$ cat config.mk
export PLATFORM = asap7
export DESIGN_NAME = mano_io_port
export DESIGN_NICKNAME = d
export VERILOG_FILES = /design/src/rtl/mano_io_port.sv
export SDC_FILE = /design/constraint.sdc
export NUM_CORES = 1
export LEC_CHECK = 0
export BUFFER_PORTS_ARGS = -buffer_cell BUFx2_ASAP7_75t_R
export CORE_MARGIN = 0.75
export CORE_UTILIZATION = 40
export CORNER = TC
export DETAILED_ROUTE_END_ITERATION = 16
export PLACE_DENSITY = 0.77
export SETUP_SLACK_MARGIN = 10.0
export SLEW_MARGIN = 10
export SYNTH_ARGS = -nofsm -noshare
export SYNTH_HDL_FRONTEND = slang
export SYNTH_SLANG_ARGS = --single-unit
export TNS_END_PERCENT = 20
$ cat constraint.sdc
# times in ps, capacitances in fF
create_clock -name clk -period 190 [get_ports clk]
set_clock_uncertainty 15 [all_clocks]
set_input_delay 28.5 -clock clk [delete_from_list [all_inputs] [get_ports clk]]
set_output_delay 28.5 -clock clk [all_outputs]
set_load 5 [all_outputs]
$ cat src/rtl/mano_io_port.sv
`default_nettype none
// ----------------------------------------------------------------------------
// mano_io_port : Mano terminal I/O unit (INPR/OUTR, FGI/FGO/IEN, valid/ready device side)
// Optional macro MANO_IO_ERR_EN enables the sticky ovr_err register. Rev 1.0
// ----------------------------------------------------------------------------
module mano_io_port #(
  parameter int W         = 8,
  parameter int OUT_DELAY = 2
) (
  input  logic         clk,
  input  logic         clr_n,
  input  logic         inp,
  input  logic         out,
  input  logic         ski,
  input  logic         sko,
  input  logic         ion,
  input  logic         iof,
  input  logic         int_ack,
  input  logic [W-1:0] ac_in,
  output logic [W-1:0] inpr,
  output logic         fgi,
  output logic         fgo,
  output logic         ien,
  output logic         skip,
  output logic         irq,
  input  logic         in_valid,
  input  logic [W-1:0] in_data,
  output logic         in_ready,
  output logic         out_valid,
  output logic [W-1:0] out_data,
  input  logic         out_ready,
  output logic         ovr_err
);

  // A zero-delay build still needs a legal one-bit counter.
  localparam int              c_cnt_w     = (OUT_DELAY > 0) ? $clog2(OUT_DELAY + 1) : 1;
  localparam logic [c_cnt_w-1:0] c_busy_load = (OUT_DELAY > 0) ? c_cnt_w'(OUT_DELAY - 1) : '0;

  typedef enum logic [1:0] {
    S_IDLE = 2'd0,
    S_SEND = 2'd1,
    S_BUSY = 2'd2
  } state_t;

  state_t               r_state;
  state_t               w_state_nxt;
  logic [c_cnt_w-1:0]   r_cnt;
  logic [c_cnt_w-1:0]   w_cnt_nxt;
  logic [W-1:0]         r_inpr;
  logic [W-1:0]         r_outr;
  logic                 r_fgi;
  logic                 r_ien;
  logic                 w_accept;
  logic                 w_out_go;

  assign w_accept = in_valid & ~r_fgi;
  assign w_out_go = out & (r_state == S_IDLE);

  always_comb begin
    w_state_nxt = r_state;
    w_cnt_nxt   = r_cnt;
    case (r_state)
      S_IDLE: begin
        if (out) w_state_nxt = S_SEND;
      end
      S_SEND: begin
        if (out_ready) begin
          if (OUT_DELAY == 0) begin
            w_state_nxt = S_IDLE;
          end else begin
            w_state_nxt = S_BUSY;
            w_cnt_nxt   = c_busy_load;
          end
        end
      end
      S_BUSY: begin
        if (r_cnt == '0) w_state_nxt = S_IDLE;
        else             w_cnt_nxt   = r_cnt - 1'b1;
      end
      default: w_state_nxt = S_IDLE;
    endcase
  end

  always_ff @(posedge clk or negedge clr_n) begin
    if (!clr_n) begin
      r_state <= S_IDLE;
      r_cnt   <= '0;
    end else begin
      r_state <= w_state_nxt;
      r_cnt   <= w_cnt_nxt;
    end
  end

  // A device accept outranks a simultaneous INP (both only possible with FGI=0).
  always_ff @(posedge clk or negedge clr_n) begin
    if (!clr_n) begin
      r_inpr <= '0;
      r_fgi  <= 1'b0;
      r_outr <= '0;
      r_ien  <= 1'b0;
    end else begin
      if (w_accept) begin
        r_inpr <= in_data;
        r_fgi  <= 1'b1;
      end else if (inp) begin
        r_fgi  <= 1'b0;
      end
      if (w_out_go) r_outr <= ac_in;
      if (iof | int_ack) r_ien <= 1'b0;
      else if (ion)      r_ien <= 1'b1;
    end
  end

`ifdef MANO_IO_ERR_EN
  logic r_ovr;

  always_ff @(posedge clk or negedge clr_n) begin
    if (!clr_n)                          r_ovr <= 1'b0;
    else if (out && (r_state != S_IDLE)) r_ovr <= 1'b1;
  end

  assign ovr_err = r_ovr;
`else
  assign ovr_err = 1'b0;
`endif

  // FGO is simply "output side idle"; SEND and BUSY both hold it low.
  assign fgo       = (r_state == S_IDLE);
  assign out_valid = (r_state == S_SEND);
  assign out_data  = r_outr;
  assign inpr      = r_inpr;
  assign fgi       = r_fgi;
  assign ien       = r_ien;
  assign in_ready  = ~r_fgi;
  assign skip      = (ski & r_fgi) | (sko & fgo);
  assign irq       = r_ien & (r_fgi | fgo);

endmodule
`default_nettype wire

==> flow_summary.yaml, run 1 <==
run_status:
  status: "finished with violations"
  violations: "negative setup slack"
grt:
  grt_use_total: 0.0754
  grt_max_degree: 23
  grt_pass1_wl_um: 563
  grt_pass1_vias: 1391
  overflow: 0
logic_synthesis:
  yosysWarnings: 1
  synth_top_area_share: 0.561
  synthesis.instances: 103
  synth_top_cell_by_area: "DFFASRHQNx1"
  synth-seq-cells: 22
  synth.avg_cell_area_um2: 0.144
  syn_area_um2: 14.9
  synth_ff_type: "DFFASRHQNx1"
  ys_top_cells_by_count: "DFFASRHQNx1 (22), INVx1 (22), AO21x1 (15)"
  seq_area_frac_synth: 0.561
  synthArstFlopShare: 1.00
  yosys-top-cells-area: "DFFASRHQNx1 (56%), AO21x1 (8.8%), AND3x1 (6.5%), INVx1 (6.5%), NOR2x1 (5.9%)"
  synth_cell_types: 20
final_layout:
  fin_util: 0.705
  final_cells: 263
  nFillCells: 175
  n_antenna_cell: 0
  nets: 248
  syn_to_final_growth_pct: 70.4
  drive_gt1_frac: 0.530
worst_setup_path:
  worst_r2r_path_depth: 5
  crit_end: "irq"
  crit_arrival_ps: 204
  startpoint_type: "flop"
  r2r-start: "fgi"
  crit_path_end_kind: "output port"
  startpoint: "r_state[1]"
  r2r-end: "inpr[0]"
  crit_type: "reg -> out"
  path_max_fanout: 5
  required_ps: 147
  rrSetupSlack_ps: -30
run:
  drv_cap: 0
routing:
  route.detailed.wl_per_inst_um: 1.29
  vias: 1334
  avgViaCountPerCell: 5.07
  final_antenna_net_count: 0
  wirelength_um: 340
  firstDrtPassIters: 2
  drc: 0
  drt_iter0_drc: 18
sta:
  slew_viol_final: 0
  rsz0062_at_grt: "true"
  setup_viol: 42
  whs_ps: 2.23
  clock.fmax_mhz: 4050
  worst_slew_pin_slew_ps: 92.0
  finalCritPeriodShare: 1.30
  hold_violations: 0
  worst_slack_ps: -57.1
  period_needed_ps: 247
  slew_headroom: 0.713
pwr:
  p_leak_uw: 0.0187
  design_power_total_uw: 668
  cellPowerDensity_nw_per_um2: 26400
  max-vdd-ir-drop_v: 0.00771
clocking:
  htreeDepth: 1
  root_buffer: "BUFx2"
  cts.sinks: 22
  cts_made_buffers: 3
  cts_tree: "done"
  clock_latency_ps: 46
  cts_max_path_buffers: 2
  cts.clk_slew.worst_paths_ps: 34
placed_design:
  dp.cells: 217
  io_buffers: 49
  post-dp-hpwl_um: 222
  preCtsSetupSlack_ps: -14.5
  routabilityCongestion: 0.507
die:
  die-area_um2: 57.7
  rows: 22
  io_pins: 51
  start_util: 0.414
  core_um2: 35.9
  die_w_um: 7.60
  die_h_um: 7.60
worst_hold_path:
  hold_path_class: "in -> reg"
per-stage QoR:
| stage | setup TNS [ps] | area, um2 |
|---|---|---|
| after floorplan | -266 | 15.9 |
| after global placement | -142 | 20.6 |
| after detailed placement | -217 | 20.6 |
| after CTS | -861 | 24.7 |
| after global routing | -1050 | 25.3 |
| final | -770 | 25.3 |
registers in the layout, summed over array words and instances, names as in the netlist:
| name | count |
|---|---|
| fgi | 1 |
| ien | 1 |
| inpr | 8 |
| out_data | 8 |
| r_cnt | 2 |
| r_state | 2 |
per-layer routing:
layer | wire [um] | vias up | track usage
M5 | 23 | 0 | 0.0360
M7 | 0 | - | 0
M1 | - | 531 | -
M3 | 174 | 83 | 0.168
M4 | 26 | 30 | 0.0253
M6 | 0 | 0 | 0
M2 | 116 | 690 | 0.138
worst min-delay path by stage:
stage               startpoint          to  slack (ps)  cells after the start
CTS                        ion         ien         0.3                      3
floorplan                clr_n         fgi          -8                      0
finish               out_ready  r_state[0]           2                      3
global placement         clr_n         fgi          30                      1
detailed placement       clr_n         ien          31                      1
global route         out_ready  r_state[0]           1                      3
layout make-up:
cell class              instances  area (um2)  share of cell area
flip-flops and latches         22        8.34               0.329
repair buffers                 97        8.34               0.329
multi-input cells              52        5.09               0.201
well taps                      44        1.28              0.0506
inverters                      22        1.06              0.0420
tie cells                      23        1.01              0.0397
clock buffers                   3       0.219             0.00863
layout by cell type (no fill, tap or decap), types with 2 or more instances in the layout:
cell type and n:
INVx1 19, BUFx3 24, NAND2x1 2, AO21x1 15, OA211x2 2, OA21x2 3, BUFx2 65, NOR2x1 10
INVx2 2, AO21x2 2, AND3x1 10, DFFASRHQNx1 22, TIEHIx1 22, BUFx6f 10
power by group:
part / switching, uW / leakage [uW] / internal (uW)
Clock: 37.8 / 0.000205 / 16.6
Combinational: 200 / 0.0148 / 195
Sequential: 32.5 / 0.00373 / 186
kinds of logic (layout without fill, tap and decap cells):
logic type / count (synthesis) / after routing / share of synthesized area
AO/OA/AOI/OAI: 24 / 24 / 0.156
AND/OR/NAND/NOR: 28 / 28 / 0.170
other: 2 / 23 / 0.00588
buffers and inverters: 27 / 122 / 0.108
flip-flops: 22 / 22 / 0.561
critical path: stages, from the launching register on:
cell and delay [ps]:
DFFASRHQNx1 79, AND2x2 32, OA21x2 25, BUFx6f 20
what timing repair did:
item / CTS / global route
hold buffers: 32 / 3
resized for setup: 29 / 19
pin swaps: 9 / 1
setup buffers: 8 / 1
endpoints found under the setup margin: 43 / 43
endpoints found under the hold margin: 41 / 3
No activity file was read; power rests on OpenSTA's default activity.
==> run 2: changes to the inputs <==
--- a/config.mk
+++ b/config.mk
@@ -6,11 +6,15 @@
 export NUM_CORES = 1
 export LEC_CHECK = 0
 export BUFFER_PORTS_ARGS = -buffer_cell BUFx2_ASAP7_75t_R
+export CELL_PAD_IN_SITES_DETAIL_PLACEMENT = 1
+export CELL_PAD_IN_SITES_GLOBAL_PLACEMENT = 2
 export CORE_MARGIN = 0.75
-export CORE_UTILIZATION = 40
+export CORE_UTILIZATION = 26
 export CORNER = TC
+export CTS_BUF_LIST = BUFx16f_ASAP7_75t_R
+export CTS_CLUSTER_SIZE = 20
 export DETAILED_ROUTE_END_ITERATION = 16
-export PLACE_DENSITY = 0.77
+export PLACE_DENSITY = 0.8
 export SETUP_SLACK_MARGIN = 10.0
 export SLEW_MARGIN = 10
 export SYNTH_ARGS = -nofsm -noshare
==> run 2 against run 1 <==
The run still ends with negative setup slack unresolved. Via count fell by 8.2%. Fmax rose by 6.0%. Register-to-register slack improved by 2 ps. Non-clock buffer count fell by 26. Combinational power barely moved. Cell count fell by 5.7%. Worst setup slack improved by 14 ps. Die area rose by 42%. Flip-flop and latch count did not move. Power rose by 17%. Core utilization fell by 25 points.
==> flow_summary.yaml, run 2 (same netlist as run 1, synthesis figures left out) <==
run_status:
  status: "finished with violations"
  violations: "negative setup slack"
routing:
  drt_iter0_drc: 18
  firstDrtPassIters: 4
  route.detailed.wl_per_inst_um: 1.40
  final_antenna_net_count: 0
  avgViaCountPerCell: 4.94
  drc: 0
  vias: 1224
  wirelength_um: 348
pwr:
  cellPowerDensity_nw_per_um2: 31700
  p_comb_frac: 0.506
  seq_power_share: 0.286
  swShare: 0.366
  internal_power_uw: 496
  p_sw_uw: 286
  p_leak_uw: 0.0184
  max-vdd-ir-drop_v: 0.00627
  pwr-share-clk: 0.209
worst_hold_path:
  hold_path_class: "in -> reg"
placed_design:
  routabilityCongestion: 0.527
  io_buffers: 49
  preCtsSetupSlack_ps: -15.9
  dp.cells: 228
  post-dp-hpwl_um: 273
  placed_area_um2: 21.0
clocking:
  cts.clk_slew.worst_paths_ps: 11
  htreeDepth: 1
  cts_tree: "done"
  root_buffer: "BUFx16f"
  cts_made_buffers: 3
  clock_latency_ps: 36
  cts.sinks: 22
  cts_max_path_buffers: 2
worst_setup_path:
  required_ps: 147
  crit_arrival_ps: 190
  path_max_fanout: 6
  rrSetupSlack_ps: -28
  crit_path_end_kind: "output port"
  startpoint_type: "flop"
  crit_type: "reg -> out"
final_layout:
  drive_gt1_frac: 0.474
  finish.instance_area_um2: 24.7
  syn_to_final_growth_pct: 66.0
  final_cell_mix: "BUFx2 (35), BUFx3 (23), DFFASRHQNx1 (22), TIEHIx1 (22), INVx1 (19)"
  fin_util: 0.451
  layout_commonest_cell: "BUFx2"
  n_antenna_cell: 0
  nets: 222
  final_cells: 248
sta:
  finalSetupTns_ps: -542
  slew_viol_final: 0
  worst_slew_pin_slew_ps: 96.9
  hold_violations: 0
  setup_viol: 25
  worst_slack_ps: -43.2
  finalCritPeriodShare: 1.23
  clock.fmax_mhz: 4290
  rsz0062_at_grt: "true"
  slew_headroom: 0.697
  period_needed_ps: 233
grt:
  grt_use_total: 0.0562
  grt_pass1_vias: 1360
  overflow: 0
  grt_max_degree: 23
  grt_pass1_wl_um: 560
die:
  die_w_um: 9.06
  die-area_um2: 82.1
  io_pins: 51
  core_um2: 54.7
  die_h_um: 9.06
  start_util: 0.272
  rows: 27
run:
  drv_cap: 0
## run 2: cell count changes in the layout (fill, tap and decap cells not counted), sizes merged
cell,delta
BUF,-26
INV,+1
## run 2: power by group through the flow
stage	logic [uW]	clock network (uW)	registers (uW)
5_1_grt	412	170	227
4_1_cts	392	164	223
6_report	396	163	223
3_5_place_dp	325	0	225
3_3_place_gp	320	0	224
2_1_floorplan	239	0	223
## run 2: worst paths after layout
| check | to | cells past startpoint | startpoint |
|---|---|---|---|
| setup / recovery | irq | 3 | r_state[1] |
| hold / removal | fgi | 3 | inp |
| setup reg to reg | out_data[4] | 5 | r_state[0] |
| hold reg to reg | r_cnt[1] | 1 | r_cnt[1] |
| max in group asynchronous | out_data[4] | 2 | clr_n |
| min in group asynchronous | fgi | 2 | clr_n |
## run 2: critical path, stage by stage, from the launching register on
cell	delay (ps)
DFFASRHQNx1	75
AND2x2	33
OA21x2	25
BUFx6f	20
## run 2: what timing repair did
item | CTS | global route
setup buffers | 6 | 1
hold endpoints to repair | 29 | 1
hold buffers | 8 | 1
gates resized for setup | 44 | 7
pin swaps | 5 | 9
setup endpoints to repair | 41 | 44
## run 2: stage by stage
stage | power (uW) | hold WS (ps)
CTS | 779 | 0.369
global route | 809 | 1.10
finish | 783 | 1.91
global placement | 544 | 31.0
floorplan | 462 | -7.66
detailed placement | 551 | 31.9
## run 2: layer usage
metal / GRT usage / vias up / wire length, um
M7: 0 / - / 0
M6: 0 / 0 / 0
M5: 0.0320 / 0 / 22
M4: 0.0259 / 30 / 33
M3: 0.118 / 83 / 173
M2: 0.0986 / 631 / 119
M1: - / 480 / -
## run 2: final cells by class
type	count	area (um2)
Sequential cell	22	8.34
Timing Repair Buffer	71	6.46
Fill cell	369	30.0
Tie cell	23	1.01
Clock inverter	1	0.0729
Multi-Input combinational cell	52	5.21
Tap cell	54	1.57
Clock buffer	3	0.962
Inverter	22	1.06
==> run 3: changes to the inputs <==
--- a/config.mk
+++ b/config.mk
@@ -16,6 +16,7 @@
 export DETAILED_ROUTE_END_ITERATION = 16
 export PLACE_DENSITY = 0.8
 export SETUP_SLACK_MARGIN = 10.0
+export SKIP_LAST_GASP = 1
 export SLEW_MARGIN = 10
 export SYNTH_ARGS = -nofsm -noshare
 export SYNTH_HDL_FRONTEND = slang
==> run 3 against run 2 <==
The flow still finishes with violations (negative setup slack). Non-clock buffer count unchanged. Sequential power about the same. Clock power about the same. Largest power group unchanged. Flip-flop and latch count unchanged. Worst hold slack improved by 0.58 ps.
==> flow_summary.yaml, run 3 (same netlist as run 1, synthesis figures left out) <==
routing:
  avgViaCountPerCell: 4.97
  vias: 1233
  final_antenna_net_count: 0
  route.detailed.wl_per_inst_um: 1.40
  firstDrtPassIters: 4
  drc: 0
  drt_iter0_drc: 26
  wirelength_um: 346
final_layout:
  drive_gt1_frac: 0.459
  final_cell_mix: "BUFx2 (53), DFFASRHQNx1 (22), TIEHIx1 (22)"
  n_antenna_cell: 0
  finish.instance_area_um2: 23.9
  nets: 222
  syn_to_final_growth_pct: 61.0
  layout_commonest_cell: "BUFx2"
clocking:
  cts_max_path_buffers: 2
  root_buffer: "BUFx16f"
  cts.sinks: 22
  cts_made_buffers: 3
  cts.clk_slew.worst_paths_ps: 11
  htreeDepth: 1
  clock_latency_ps: 36
  cts_tree: "done"
grt:
  grt_max_degree: 23
  grt_pass1_wl_um: 564
  grt_pass1_vias: 1376
  overflow: 0
  grt_use_total: 0.0564
worst_setup_path:
  cp_slowest_stage_delay_ps: 75
  required_ps: 147
  crit_path_end_kind: "output port"
  path_buf_inv: 1
  slowest_stage: "DFFASRHQNx1"
  crit_family: "flip-flops"
  cp.depth: 3
  path_max_fanout: 6
  r2r-start: "r_state[0]"
  crit_type: "reg -> out"
  crit_arrival_ps: 190
  rrSetupSlack_ps: -28
  startpoint_type: "flop"
  worst_r2r_path_depth: 5
  r2r-end: "out_data[4]"
  worstPathCellList: "AND2x2, OA21x2, BUFx6f"
sta:
  worst_slew_pin_slew_ps: 96.8
  rsz0062_at_grt: "true"
  worst_slack_ps: -43.7
  setup_viol: 24
  period_needed_ps: 234
  finalSetupTns_ps: -490
  slew_headroom: 0.698
  clock.fmax_mhz: 4280
  finalCritPeriodShare: 1.23
  slew_viol_final: 0
  whs_ps: 2.49
  hold_violations: 0
run:
  drv_cap: 0
pwr:
  cellPowerDensity_nw_per_um2: 31600
  p_leak_uw: 0.0170
  max-vdd-ir-drop_v: 0.00615
die:
  die-area_um2: 82.1
  die_h_um: 9.06
  start_util: 0.272
  core_um2: 54.7
  io_pins: 51
  rows: 27
  die_w_um: 9.06
placed_design:
  placed_area_um2: 21.0
  routabilityCongestion: 0.527
  io_buffers: 49
  post-dp-hpwl_um: 273
worst_hold_path:
  min-delay-start: "iof"
  hold_depth: 3
  hold_path_class: "in -> reg"
  worstHoldEndpoint: "ien"
run_status:
  status: "finished with violations"
  violations: "negative setup slack"
[run 3: changes by cell type in the layout (fill, tap and decap cells not counted)]
cell    before  now
BUFx2       35   53
BUFx3       23    9
BUFx6f      13    9
AND3x1       9   11
AND3x4       2    0
INVx1       19   20
INVx2        2    1
[run 3: worst max path at each step]
stage	startpoint	endpoint
2_1_floorplan	fgi	skip
3_3_place_gp	fgi	inpr[1]
3_5_place_dp	fgi	inpr[6]
4_1_cts	r_state[1]	irq
5_1_grt	r_state[1]	irq
6_report	r_state[1]	irq
[run 3: layout make-up]
type                    count  area, um2
clock buffers               3      0.962
clock inverters             1     0.0729
fillers                   380       30.8
inverters                  22       1.05
multi-input cells          52       4.97
flip-flops and latches     22       8.34
well taps                  54       1.57
tie cells                  23       1.01
repair buffers             71       5.96
[run 3: through the flow]
step                      std cells  utilization  power [uW]  worst slack, ps
after floorplan                 124            -         462            -25.8
after global placement          228        0.384         544            -11.9
after detailed placement        228        0.384         551            -15.9
after CTS                       247        0.436         760            -43.6
after global routing            248        0.438         784            -50.4
final                           248        0.438         757            -43.7
[run 3: per-layer routing]
metal	wire, um	up-vias	global-route usage
M7	0	-	0
M6	0	0	0
M5	22	0	0.0320
M4	33	30	0.0259
M3	171	82	0.120
M2	118	641	0.0986
M1	-	480	-
[run 3: what timing repair did]
action	in CTS	in global routing
endpoints found under the hold margin	30	1
setup buffers	6	0
pin swaps	2	0
resized for setup	22	1
endpoints found under the setup margin	41	44
hold buffers	9	1
[run 3: worst register-to-register path: stages, from the launching register on]
cell         delay (ps)
DFFASRHQNx1          71
BUFx3                28
AND3x1               28
BUFx6f               28
NOR2x1               15
AO21x2               26
[run 3: where the power goes]
part           internal (uW)  total (uW)  switching (uW)  leakage [uW]
Sequential               188         223            34.6       0.00373
Clock                    111         162            51.0       0.00161
Combinational            176         371             195        0.0116
